File: src/rtl/acc_aom_trigger_gen_pkg.sv
// Shared definitions for the ACC AOM trigger generator: FSM state encoding
// and default configuration constants, also used by the ACC register map.
package acc_aom_trigger_gen_pkg;

    // Trigger conditioning FSM states
    typedef enum logic [1:0] {
        ST_IDLE    = 2'd0,
        ST_DELAY   = 2'd1,
        ST_ACTIVE  = 2'd2,
        ST_HOLDOFF = 2'd3
    } acc_state_e;

    // Structural defaults
    localparam int ACC_SYNC_STAGES_DEF = 2;
    localparam int ACC_FILT_W_DEF      = 8;
    localparam int ACC_CNT_W_DEF       = 16;

    // Register-map reset values for the run-time configuration
    localparam int ACC_FILTER_LEN_DEF  = 3;
    localparam int ACC_DELAY_DEF       = 10;
    localparam int ACC_WIDTH_DEF       = 5;
    localparam int ACC_HOLDOFF_DEF     = 0;

endpackage

File: src/rtl/acc_glitch_filter.sv
// Input conditioning for the raw trigger: synchronizer chain, symmetric
// run-length glitch filter and a registered strobe on each filtered rise.
module acc_glitch_filter
    import acc_aom_trigger_gen_pkg::*;
#(
    parameter int SYNC_STAGES = ACC_SYNC_STAGES_DEF,
    parameter int FILT_W      = ACC_FILT_W_DEF
) (
    input  logic              clk_i,
    input  logic              rst_i,
    input  logic              trig_i,
    input  logic [FILT_W-1:0] filter_len_i,
    output logic              rise_o
);

    localparam logic [FILT_W-1:0] RUN_ONE = {{(FILT_W-1){1'b0}}, 1'b1};

    logic [SYNC_STAGES-1:0] sync_q, sync_d;
    logic                   level_q, level_d;
    logic [FILT_W-1:0]      run_q, run_d;
    logic                   rise_q, rise_d;
    logic                   sync_w;

    assign sync_w = sync_q[SYNC_STAGES-1];

    // Next-state: shift the sync chain, count consecutive samples that
    // disagree with the filtered level, and flip the level once the run
    // reaches L+1 samples. Any agreeing sample restarts the run. The >=
    // compare keeps the run from wrapping if L is lowered mid-run.
    always_comb begin
        sync_d  = {sync_q[SYNC_STAGES-2:0], trig_i};
        level_d = level_q;
        run_d   = '0;
        rise_d  = 1'b0;
        if (sync_w != level_q) begin
            if (run_q >= filter_len_i) begin
                level_d = sync_w;
                rise_d  = sync_w;
            end else begin
                run_d = run_q + RUN_ONE;
            end
        end
    end

    // Filter state registers
    always_ff @(posedge clk_i) begin
        if (rst_i) begin
            sync_q  <= '0;
            level_q <= 1'b0;
            run_q   <= '0;
            rise_q  <= 1'b0;
        end else begin
            sync_q  <= sync_d;
            level_q <= level_d;
            run_q   <= run_d;
            rise_q  <= rise_d;
        end
    end

    assign rise_o = rise_q;

endmodule

File: src/rtl/acc_aom_trigger_gen.sv
// ACC AOM trigger generator: conditions the raw accelerometer/stage trigger
// into a delayed, fixed-width AOM control flag with hold-off, and counts
// triggers that arrive while a previous one is still being served.
module acc_aom_trigger_gen
    import acc_aom_trigger_gen_pkg::*;
#(
    parameter int SYNC_STAGES = ACC_SYNC_STAGES_DEF,
    parameter int FILT_W      = ACC_FILT_W_DEF,
    parameter int CNT_W       = ACC_CNT_W_DEF
) (
    input  logic              clk_i,
    input  logic              rst_i,
    input  logic              laser_start_i,
    input  logic              acc_trigger_i,
    input  logic              cfg_enable_i,
    input  logic [FILT_W-1:0] cfg_filter_len_i,
    input  logic [CNT_W-1:0]  cfg_delay_i,
    input  logic [CNT_W-1:0]  cfg_width_i,
    input  logic [CNT_W-1:0]  cfg_holdoff_i,
    output logic              aom_ctrl_flag_o,
    output logic              busy_o,
    output logic [CNT_W-1:0]  missed_trigger_num_o
);

    localparam logic [CNT_W-1:0] CNT_ONE = {{(CNT_W-1){1'b0}}, 1'b1};

    acc_state_e       state_q, state_d;
    logic [CNT_W-1:0] cnt_q, cnt_d;
    logic [CNT_W-1:0] width_q, width_d;
    logic [CNT_W-1:0] hold_q, hold_d;
    logic             flag_q, flag_d;
    logic [CNT_W-1:0] miss_q, miss_d;
    logic             ls_q;

    logic             event_w;
    logic             ls_rise_w;
    logic [CNT_W-1:0] width_eff_w;

    acc_glitch_filter #(
        .SYNC_STAGES (SYNC_STAGES),
        .FILT_W      (FILT_W)
    ) u_filter (
        .clk_i        (clk_i),
        .rst_i        (rst_i),
        .trig_i       (acc_trigger_i),
        .filter_len_i (cfg_filter_len_i),
        .rise_o       (event_w)
    );

    // A zero width still produces a one-cycle flag
    assign width_eff_w = (cfg_width_i == '0) ? CNT_ONE : cfg_width_i;
    assign ls_rise_w   = laser_start_i & ~ls_q;

    // FSM next state: one shared down-counter serves delay, width and
    // hold-off. Width and hold-off are latched on leaving IDLE so config
    // changes mid-pulse only affect the next event. Disable aborts.
    always_comb begin
        state_d = state_q;
        cnt_d   = cnt_q;
        width_d = width_q;
        hold_d  = hold_q;
        if (!cfg_enable_i) begin
            state_d = ST_IDLE;
            cnt_d   = '0;
        end else begin
            case (state_q)
                ST_IDLE: begin
                    if (event_w) begin
                        width_d = width_eff_w;
                        hold_d  = cfg_holdoff_i;
                        if (cfg_delay_i != '0) begin
                            state_d = ST_DELAY;
                            cnt_d   = cfg_delay_i - CNT_ONE;
                        end else begin
                            state_d = ST_ACTIVE;
                            cnt_d   = width_eff_w - CNT_ONE;
                        end
                    end
                end
                ST_DELAY: begin
                    if (cnt_q == '0) begin
                        state_d = ST_ACTIVE;
                        cnt_d   = width_q - CNT_ONE;
                    end else begin
                        cnt_d = cnt_q - CNT_ONE;
                    end
                end
                ST_ACTIVE: begin
                    if (cnt_q == '0) begin
                        if (hold_q != '0) begin
                            state_d = ST_HOLDOFF;
                            cnt_d   = hold_q - CNT_ONE;
                        end else begin
                            state_d = ST_IDLE;
                        end
                    end else begin
                        cnt_d = cnt_q - CNT_ONE;
                    end
                end
                ST_HOLDOFF: begin
                    if (cnt_q == '0) begin
                        state_d = ST_IDLE;
                    end else begin
                        cnt_d = cnt_q - CNT_ONE;
                    end
                end
                default: state_d = ST_IDLE;
            endcase
        end
        flag_d = (state_d == ST_ACTIVE);
    end

    // Miss counter: a laser_start rise clears it and wins over a
    // coincident miss; otherwise count busy-time events, saturating.
    always_comb begin
        miss_d = miss_q;
        if (ls_rise_w) begin
            miss_d = '0;
        end else if (event_w && cfg_enable_i && (state_q != ST_IDLE)
                     && (miss_q != '1)) begin
            miss_d = miss_q + CNT_ONE;
        end
    end

    // State, counters, flag and miss count registers
    always_ff @(posedge clk_i) begin
        if (rst_i) begin
            state_q <= ST_IDLE;
            cnt_q   <= '0;
            width_q <= CNT_ONE;
            hold_q  <= '0;
            flag_q  <= 1'b0;
            miss_q  <= '0;
            ls_q    <= 1'b0;
        end else begin
            state_q <= state_d;
            cnt_q   <= cnt_d;
            width_q <= width_d;
            hold_q  <= hold_d;
            flag_q  <= flag_d;
            miss_q  <= miss_d;
            ls_q    <= laser_start_i;
        end
    end

    assign aom_ctrl_flag_o      = flag_q;
    assign busy_o               = (state_q != ST_IDLE);
    assign missed_trigger_num_o = miss_q;

endmodule

File: config.mk
export PLATFORM = asap7
export DESIGN_NAME = acc_aom_trigger_gen
export DESIGN_NICKNAME = d
export VERILOG_FILES = /design/src/rtl/acc_aom_trigger_gen_pkg.sv /design/src/rtl/acc_glitch_filter.sv /design/src/rtl/acc_aom_trigger_gen.sv
export SDC_FILE = /design/constraint.sdc
export NUM_CORES = 1
export LEC_CHECK = 0
export ABC_AREA = 1
export BUFFER_PORTS_ARGS = -buffer_cell BUFx2_ASAP7_75t_R
export CORE_MARGIN = 1
export CORE_UTILIZATION = 40
export CORNER = TC
export CTS_CLUSTER_DIAMETER = 30
export DETAILED_ROUTE_END_ITERATION = 8
export PLACE_DENSITY = 0.71
export SYNTH_ARGS = -nofsm -noshare
export SYNTH_HDL_FRONTEND = slang
export SYNTH_SLANG_ARGS = --single-unit
File: constraint.sdc
# times in ps, capacitances in fF
create_clock -name clk_i -period 370 [get_ports clk_i]
set_input_delay 55.5 -clock clk_i [delete_from_list [all_inputs] [get_ports clk_i]]
set_output_delay 55.5 -clock clk_i [all_outputs]
set_load 2 [all_outputs]
After elaboration in Yosys (flattened, before gate mapping) --
Index checks and enable logic that the tools add are counted. W data, S select, Z words.
Word-level totals: input bits 61, register bits after elaboration 80
Operators by class: $lt $le $gt $ge 1, bitwise operators 5, reductions and logical operators 16, add/subtract/negate cells 7, equal/unequal tests 9, mux-type cells 16
Operators by type and width (number):
- $mux W16 | 7
- $sub A16 B1 Y16 const B | 5
- $pmux W16 S4 | 1
- $logic_not A16 Y1 | 2
- $reduce_bool A16 Y1 | 2
- $add A16 B1 Y16 const B | 1
- $ne A16 B16 Y1 const B | 1
- $mux W2 | 7
- $add A8 B1 Y8 const B | 1
- $ge A8 B8 Y1 | 1
- $pmux W2 S4 | 1
- $eq A2 B2 Y1 const B | 3
- $reduce_and A3 Y1 | 2
- $reduce_or A3 Y1 | 2
- $not A1 Y1 | 4
- $reduce_or A2 Y1 | 2
- $logic_and A1 B1 Y1 | 3
- $ne A3 B3 Y1 const B | 1
- $eq A2 B1 Y1 const B | 1
- $logic_not A2 Y1 | 1
- $ne A2 B1 Y1 const B | 1
- $ne A2 B2 Y1 const B | 1
- $reduce_and A2 Y1 | 1
- $reduce_bool A2 Y1 | 1
- 2 further kinds | 2

Depth between registers and ports, before layout --
Gate-level depths: netlist of the first run.
depth after elaboration 6, depth in mapped cells 13

Cells and area by module --
From an unflattened synthesis of the first run, not the netlist that was laid out.
Second synthesis, totals: cells, all modules 750, area total of the unflattened synthesis 88.559 um^2
Modules (own cells, without submodules):
- acc_aom_trigger_gen | cells an instance 666, area each 77.566 um^2, times used 1
- acc_glitch_filter | cells an instance 84, area each 10.993 um^2, times used 1

Worst setup path before layout of the first run --
OpenSTA, ideal clock, no wires.
kind flip-flop to flip-flop, from register cnt_q[0], to register cnt_q[0], library setup time 20.7 ps, arrival time 331.6 ps, setup slack 17.7 ps, cell stages (with the launch flop) 14, period minus slack after synthesis 352.3 ps, cells stage by stage DFFHQNx1 > NAND2x2 > INVx2 > NAND2x2 > NOR2x1 > NAND2x1 > NOR2x2 > NAND3x1 > OAI21x1 > NAND2x2 > NOR2x2 > BUFx3 > AO21x1 > AOI21x1
On the way: word-level cells in the longest chain between the ends 3, elaborated cells between the ends (all ways) 9, classes of those cells add/sub (1); eq/ne (2); mux (4); reduce/logical (2)
RTL lines:
- from (decl) | RTL line acc_aom_trigger_gen.sv:28 | logic [CNT_W-1:0] cnt_q, cnt_d;
- from (signal assigned) | RTL line acc_aom_trigger_gen.sv:137 | cnt_q <= cnt_d;
- $sub A16 B1 Y16 or $logic_not A16 Y1 (tied branches)
- $mux W16, or another cell as far along | RTL line acc_aom_trigger_gen.sv:101 | if (cnt_q == '0) begin
- $pmux W16 S4 or $reduce_and A3 Y1 (tied branches)
Parallel ways exist; a longest one is shown, timed or not. The select of a mux whose other input is x is not followed. A chain may end at the register's enable or synchronous reset.

Worst setup path in the final report of the first run --
from register cnt_q[1], to register cnt_q[2]
Same word-level chain as after synthesis.

==> flow_metrics.tcl, run 1 <==
set metrics [dict create \
    finClkSkew_ps 4.888 \
    place_congestion 0.5783 \
    drv_cap 0 \
    yosysSeqAreaShare_pct 26.89 \
    avgSynthCellArea_sq_um 0.1182 \
    ys_types 34 \
    peakVddDrop_mv 2.012 \
    n_antenna_cell 0 \
    slew_viol_final 0 \
    drtIter0Drc 118 \
    grt-ovfl-total 0 \
    first_pass_iters 4 \
    yosys_warnings 1 \
    grt_pass1_wl_um 2781 \
    vias 6284 \
    wire_per_inst_um 1.810 \
    place_area_sq_um 96.40 \
    cts_tree "built" \
    drt-total-wl_um 1705 \
    die_h_um 16.73 \
    antenna_left 0 \
    seqCellArea_sq_um 23.33 \
    crit_fanout 13 \
    rsz0062_at_grt "false" \
    clock_latency_ps 66 \
    hold_path_class "primary input to flip-flop" \
    cp-end-kind "flip-flop" \
    cts_root_buffer "BUFx4" \
    routed-wl-m3_um 833 \
    die_w_um 16.73 \
    pre_cts_slack_ps 16.41 \
    nets 891 \
    initial_core_util_pct 40.51 \
    grt_usage_pct 7.665 \
    clockBufferDepth 2 \
    max_freq_mhz 2855 \
    drc 0 \
    p_leak_nw 97.30 \
    fin_crit_sh_pct 94.66 \
    clk_pin_slew_ps 26 \
    tns_ps 0 \
    grt_pass1_vias 6013 \
    ys_seq_elements 80 \
    stdcell_count 942 \
    finalHoldViolCount 0 \
    critPathRequiredTime_ps 431 \
    critPathLaunchType "flip-flop" \
    layout-drive-gt1-share_pct 32.61 \
    final_area_sq_um 98.30 \
    total_power_mw 0.4871 \
    fin_util_pct 45.90 \
    clock-sinks 80 \
    grt_max_degree 28 \
    cts_resized 0 \
    finalCriticalPeriod_ps 350.2 \
    outcome "finished, final reports clean" \
    holdBufCountCts 0 \
    avgViaCountPerCell 6.671 \
    cts_htree_levels 3 \
    placed_cells 927 \
    crit_type "flip-flop to flip-flop" \
    wl_m2_um 688 \
    numPortBuffers 78 \
    synth_nets 795 \
    multiInputGateArea_sq_um 57.27 \
    dpl.hpwl_um 1404 \
    fin_ws_ps 19.76 \
    fillCellCount 1137 \
    slew_headroom_pct 59.15 \
    synthesis.area_sq_um 86.75 \
    ioPinCount 79 \
    core.rowCount 54 \
    whs_ps 8.825 \
    synthCells 734 \
    cts-buffers-inserted 9 \
    arrival_ps 411 \
    postCtsSetupBuffers 0 \
    finalSetupViolCount 0 \
    power_density_nw_per_um2 4955 \
    dieArea_sq_um 279.8 \
    area_delta_synth_final_pct 13.31 \
    core_sq_um 214.2 \
    wl_m4_um 102 \
    tightestPinTransition_ps 130.7 \
]
-- layout make-up --
type                       count  share of cell area, %
multi-input combinational    536                  58.26
sequential                    80                  23.73
timing repair buffer         108                  8.573
inverter                      95                  4.301
tap                          108                  3.204
clock buffer                  12                  1.661
clock inverter                 3                 0.2670
-- cell families (layout without fill, tap and decap cells) --
family,Yosys count,after routing,share of synthesized area [%]
compound gates,234,234,29.82
xor+xnor,38,38,7.025
buf+inv,118,218,7.092
flops,80,80,26.89
simple gates,264,264,29.18
-- cells in the final DEF (no fill, tap or decap), types with 2 or more instances in the layout --
cell type and count:
XNOR2x2 9, OR4x1 3, OAI21x1 51, OA22x2 2, AOI21x1 72, NAND2x2 6
OAI22x1 6, AO22x1 3, NAND3x1 12, DFFHQNx1 80, AND2x2 33, INVx2 5
OA21x2 41, XOR2x2 29, AOI22x1 2, INVx3 2, AND3x1 16, BUFx3 28
OR3x1 4, NOR3x1 6, INVx1 90, NAND2x1 81, BUFx6f 2, NOR2x2 4
BUFx4 9, NOR2x1 84, BUFx2 79, AO21x1 42, OA211x2 14, OR2x2 4
AND4x1 9
-- critical path: stages (launching register included) --
cell and delay, ps:
DFFHQNx1 69, NAND2x2 22, INVx2 16, NAND2x2 15, NOR2x1 18, NAND2x1 21
NOR2x2 16, NAND3x1 25, OAI21x1 20, NAND2x2 20, NOR2x2 13, BUFx3 32
INVx2 14, BUFx3 27, AOI21x1 13
-- state kept, by name, summed over array words and instances (netlist names) --
name and cells:
state_q 2, ls_q 1, u_filter.rise_o 1, u_filter.level_q 1, width_q 16, u_filter.run_q 8
missed_trigger_num_o 16, aom_ctrl_flag_o 1, hold_q 16, u_filter.sync_q 2, cnt_q 16
-- path summary, 6_finish.rpt --
check | from | endpoint | slack (ps) | cells past startpoint
setup reg to reg | cnt_q[1] | cnt_q[2] | 20 | 14
setup / recovery | cnt_q[1] | cnt_q[2] | 20 | 14
hold reg to reg | u_filter.sync_q[0] | u_filter.sync_q[1] | 50 | 1
hold / removal | laser_start_i | ls_q | 9 | 3
-- synth_stat cells, drive strengths merged --
library cell,instances,share of area (%)
AOI211,1,0.20
NOR2,88,9.1
XNOR2,9,1.7
OAI22,6,1.0
INV,95,4.9
OR3,4,0.40
NAND2,87,9.2
BUF,23,2.2
AO21,42,4.2
AO22,3,0.45
OA211,14,1.9
AND2,33,3.3
AOI21,72,9.7
DFFHQN,80,27
OA22,2,0.34
AOI22,2,0.34
NOR3,6,1.1
OA21,41,4.8
OR2,4,0.40
OAI21,51,6.9
AND4,10,1.2
AND3,17,1.8
XOR2,29,5.4
NAND3,12,2.2
OR4,3,0.35
-- metal layers --
metal / track usage (%) / share of wire (%) / up-vias
M1: - / - / 2605
M6: 0 / 0 / 0
M5: 3.008 / 4.8 / 0
M4: 1.382 / 6.0 / 74
M2: 17.75 / 40 / 3373
M7: 0 / 0 / -
M3: 15.18 / 49 / 232
-- power breakdown --
part,switching (mW),internal (mW),leakage [nW],total [mW]
combinational,0.0288,0.0205,77.3,0.0494
sequential,0.000366,0.254,17.5,0.255
clock,0.0941,0.0887,2.47,0.183
Power figures use the tool's default switching activity.
==> run 2, diff against run 1 <==
--- a/config.mk
+++ b/config.mk
@@ -7,12 +7,14 @@
 export LEC_CHECK = 0
 export ABC_AREA = 1
 export BUFFER_PORTS_ARGS = -buffer_cell BUFx2_ASAP7_75t_R
+export CELL_PAD_IN_SITES_DETAIL_PLACEMENT = 0
+export CELL_PAD_IN_SITES_GLOBAL_PLACEMENT = 1
 export CORE_MARGIN = 1
 export CORE_UTILIZATION = 40
 export CORNER = TC
 export CTS_CLUSTER_DIAMETER = 30
 export DETAILED_ROUTE_END_ITERATION = 8
-export PLACE_DENSITY = 0.71
+export PLACE_DENSITY = 0.84
 export SYNTH_ARGS = -nofsm -noshare
 export SYNTH_HDL_FRONTEND = slang
 export SYNTH_SLANG_ARGS = --single-unit
==> flow_metrics.tcl, run 2 (synthesized netlist as in run 1, its figures left out) <==
set metrics [dict create \
    nets 892 \
    seqCellArea_sq_um 23.33 \
    placed_cells 928 \
    drc 0 \
    grt_max_degree 45 \
    crit_type "flip-flop to flip-flop" \
    cts_root_buffer "BUFx4" \
    stdcell_count 944 \
    mostFrequentLayoutCell "INVx1" \
    initial_core_util_pct 40.51 \
    numPortBuffers 78 \
    peakVddDrop_mv 1.840 \
    grt-ovfl-total 0 \
    crit_fanout 12 \
    path_cells "NAND2x1 > NOR2x1 > AND2x2 > INVx1 > NOR2x1 > NAND3x1 > OAI21x1 > NAND2x2 > NOR2x2 > BUFx3 > AO21x1 > AOI21x1" \
    dpl.hpwl_um 1411 \
    ioPinCount 79 \
    cts-buffers-inserted 9 \
    finalSetupViolCount 0 \
    cts_tree "built" \
    die_h_um 16.73 \
    cp-end-kind "flip-flop" \
    core.rowCount 54 \
    clk_pin_slew_ps 27 \
    vias 6246 \
    crit_slowest_cell "DFFHQNx1" \
    postCtsSetupBuffers 0 \
    arrival_ps 403 \
    n_antenna_cell 0 \
    grt_pass1_wl_um 2753 \
    hold_path_class "primary input to flip-flop" \
    critical_path_buf_inv_count 2 \
    max_freq_mhz 2849 \
    tightestPinTransition_ps 130.5 \
    whs_ps 7.082 \
    finalHoldViolCount 0 \
    grt_usage_pct 7.614 \
    area_delta_synth_final_pct 14.24 \
    cpMostUsedCell "NOR2x1" \
    final_area_sq_um 99.10 \
    first_pass_iters 3 \
    drt-total-wl_um 1722 \
    clock_latency_ps 67 \
    finalCriticalPeriod_ps 350.9 \
    antenna_left 0 \
    grt_pass1_vias 5815 \
    clockBufferDepth 2 \
    slew_viol_final 0 \
    critical_path.max_stage_delay_ps 67 \
    multiInputGateArea_sq_um 57.27 \
    critPathLaunchType "flip-flop" \
    critPathRequiredTime_ps 423 \
    power_density_nw_per_um2 5177 \
    die_w_um 16.73 \
    core_sq_um 214.2 \
    drtIter0Drc 93 \
    layout-drive-gt1-share_pct 32.78 \
    avgViaCountPerCell 6.617 \
    holdBufCountCts 0 \
    clock-sinks 80 \
    place_area_sq_um 96.61 \
    outcome "finished, final reports clean" \
    fin_crit_sh_pct 94.85 \
    p_leak_nw 98.43 \
    dieArea_sq_um 279.8 \
    fillCellCount 1151 \
    cts_htree_levels 3 \
    wire_per_inst_um 1.824 \
    tns_ps 0 \
    rsz0062_at_grt "false" \
    slew_headroom_pct 59.21 \
    cpLargestDelayFamily "simple AND/OR/NAND/NOR gates" \
    fin_util_pct 46.28 \
    layout_common_cells "INVx1 (90), NOR2x1 (84), NAND2x1 (81)" \
    finClkSkew_ps 5.448 \
    cts_resized 0 \
    place_congestion 0.5688 \
    drv_cap 0 \
]
-- run 2: through the flow --
step / total power, mW / setup WS [ps]
floorplan: 0.2973 / 17.74
global placement: 0.3161 / 21.55
detailed placement: 0.3161 / 19.26
CTS: 0.5160 / 18.22
global route: 0.5262 / 1.152
finish: 0.5131 / 19.06
-- run 2: report_power, final --
part / internal (mW) / switching (mW) / total, mW
Combinational: 0.0207 / 0.0291 / 0.0499
Sequential: 0.254 / 0.000360 / 0.255
Clock: 0.110 / 0.0984 / 0.208
-- run 2: worst register-to-register path, stage by stage, from the launching register on --
cell	delay, ps
DFFHQNx1	67
NAND2x1	30
NOR2x1	29
AND2x2	31
INVx1	11
NOR2x1	14
NAND3x1	26
OAI21x1	21
NAND2x2	18
NOR2x2	13
BUFx3	31
AO21x1	32
AOI21x1	13
-- run 2: worst paths after layout --
path	depth (start not counted)	slack, ps	start	end
worst max-delay path	12	19	hold_q[1]	cnt_q[0]
worst min-delay path	2	7	acc_trigger_i	u_filter.sync_q[0]
worst max register to register	12	19	hold_q[1]	cnt_q[0]
worst min register to register	1	50	u_filter.sync_q[0]	u_filter.sync_q[1]
-- run 2: cell type report --
type / count / area share [%]
Timing Repair Buffer: 109 / 8.710
Clock inverter: 3 / 0.5149
Multi-Input combinational cell: 536 / 57.79
Sequential cell: 80 / 23.54
Clock buffer: 13 / 2.001
Inverter: 95 / 4.267
Tap cell: 108 / 3.178
-- run 2: metal layers --
layer | GRT usage (%) | up-vias | wire length [um]
M3 | 14.40 | 224 | 808
M4 | 2.108 | 75 | 117
M2 | 17.91 | 3339 | 715
M5 | 2.820 | 0 | 80
M1 | - | 2608 | -
M7 | 0 | - | 0
M6 | 0 | 0 | 0
==> run 3, diff against run 2 <==
--- a/config.mk
+++ b/config.mk
@@ -14,6 +14,7 @@
 export CORNER = TC
 export CTS_CLUSTER_DIAMETER = 30
 export DETAILED_ROUTE_END_ITERATION = 8
+export HOLD_SLACK_MARGIN = 12.0
 export PLACE_DENSITY = 0.84
 export SYNTH_ARGS = -nofsm -noshare
 export SYNTH_HDL_FRONTEND = slang
==> flow_metrics.tcl, run 3 (synthesized netlist as in run 1, its figures left out) <==
set metrics [dict create \
    nets 906 \
    postCtsSetupBuffers 0 \
    grt_max_degree 45 \
    layout_common_cells "BUFx2 (93), INVx1 (90), NOR2x1 (84)" \
    fin_util_pct 46.75 \
    layout-drive-gt1-share_pct 33.88 \
    slew_viol_final 0 \
    grt_pass1_wl_um 2766 \
    outcome "finished, final reports clean" \
    crit_path_start "hold_q[1]" \
    cpMostUsedCell "NOR2x1" \
    crit_end "cnt_q[0]" \
    clock_latency_ps 66 \
    hold_path_class "primary input to flip-flop" \
    peakVddDrop_mv 1.842 \
    min_from "cfg_width_i[14]" \
    p_leak_nw 99.38 \
    crit_fanout 12 \
    numPortBuffers 78 \
    fin_crit_sh_pct 95.02 \
    cts_root_buffer "BUFx4" \
    cts-buffers-inserted 9 \
    critPathLaunchType "flip-flop" \
    avgViaCountPerCell 6.612 \
    clock-sinks 80 \
    drtIter0Drc 83 \
    reg2reg_depth 12 \
    cts_htree_levels 3 \
    core_sq_um 214.2 \
    finalSetupViolCount 0 \
    cts_tree "built" \
    clk_pin_slew_ps 26 \
    r2r_slack_ps 18 \
    grt-ovfl-total 0 \
    wire_per_inst_um 1.801 \
    die_w_um 16.73 \
    tns_ps 0 \
    path_cells "NAND2x1 > NOR2x1 > AND2x2 > INVx1 > NOR2x1 > NAND3x1 > OAI21x1 > NAND2x2 > NOR2x2 > BUFx3 > AO21x1 > AOI21x1" \
    power_density_nw_per_um2 5148 \
    drc 0 \
    mostFrequentLayoutCell "BUFx2" \
    first_pass_iters 3 \
    crit_type "flip-flop to flip-flop" \
    r2r_start "hold_q[1]" \
    area_delta_synth_final_pct 15.41 \
    die_h_um 16.73 \
    drv_cap 0 \
    stdcell_count 958 \
    tightestPinTransition_ps 129.7 \
    finClkSkew_ps 5.528 \
    dpl.hpwl_um 1411 \
    finalHoldViolCount 0 \
    grt_pass1_vias 5852 \
    arrival_ps 404 \
    rsz0062_at_grt "false" \
    drt-total-wl_um 1725 \
    n_antenna_cell 0 \
    ioPinCount 79 \
    clockBufferDepth 2 \
    finalCriticalPeriod_ps 351.6 \
    placed_cells 928 \
    whs_ps 18.52 \
    dieArea_sq_um 279.8 \
    timing.rr.end "cnt_q[0]" \
    critPathRequiredTime_ps 422 \
    cp-end-kind "flip-flop" \
    core.rowCount 54 \
    place_congestion 0.5688 \
    critical_path.max_stage_delay_ps 67 \
    seqCellArea_sq_um 23.33 \
    max_freq_mhz 2844 \
    crit_slowest_cell "DFFHQNx1" \
    grt_usage_pct 7.629 \
    vias 6334 \
    multiInputGateArea_sq_um 57.27 \
    fillCellCount 1149 \
    initial_core_util_pct 40.51 \
    antenna_left 0 \
    slew_headroom_pct 59.46 \
]
## run 3: changes by cell type in the layout (fill, tap and decap cells not counted), sizes merged
cell  delta
BUF     +14
## run 3: where the power goes
group          internal, mW  switching [mW]  total (mW)
registers             0.254        0.000371       0.255
logic                0.0226          0.0297      0.0524
clock network         0.110          0.0982       0.208
## run 3: critical path, delay by kind of cell (launching register included)
| kind | cells | cell delay (ps) |
|---|---|---|
| buffers and inverters | 2 | 42 |
| DFF | 1 | 67 |
| AOI/OAI and AO/OA | 3 | 65 |
| and+or+nand+nor | 7 | 162 |
## run 3: layout make-up
| class | instances | share of cell area (%) |
|---|---|---|
| multi-input cells | 536 | 57.20 |
| flip-flops and latches | 80 | 23.30 |
| repair buffers | 123 | 9.640 |
| inverters | 95 | 4.223 |
| well taps | 108 | 3.145 |
| clock buffers | 13 | 1.980 |
| clock inverters | 3 | 0.5097 |
## run 3: timing repair
item                       CTS  global route
setup endpoints to repair    0             0
resized for setup            0             0
hold buffers                10             4
hold endpoints to repair    10             4
## run 3: metal layers
metal  wire (um)  GRT usage (%)  vias to the layer above
M6             0              0                        0
M3           822          14.64                      224
M5            69          2.574                        0
M2           728          17.97                     3403
M1             -              -                     2636
M4           105          2.038                       71
M7             0              0                        -
## run 3: stage by stage
stage / power, mW / setup slack, ps / cell area (sq um)
after floorplan: 0.2973 / 17.74 / 86.75
after global placement: 0.3161 / 21.55 / 96.61
after detailed placement: 0.3161 / 19.26 / 96.61
after CTS: 0.5178 / 18.22 / 99.83
after global routing: 0.5288 / 1.152 / 100.1
final: 0.5154 / 18.41 / 100.1
## run 3: worst min path at each step
| stage | endpoint | cells after the start |
|---|---|---|
| 2_1_floorplan | u_filter.sync_q[1] | 1 |
| 3_3_place_gp | u_filter.sync_q[1] | 1 |
| 3_5_place_dp | u_filter.sync_q[1] | 1 |
| 4_1_cts | width_q[2] | 2 |
| 5_1_grt | hold_q[14] | 2 |
| 6_report | width_q[14] | 2 |
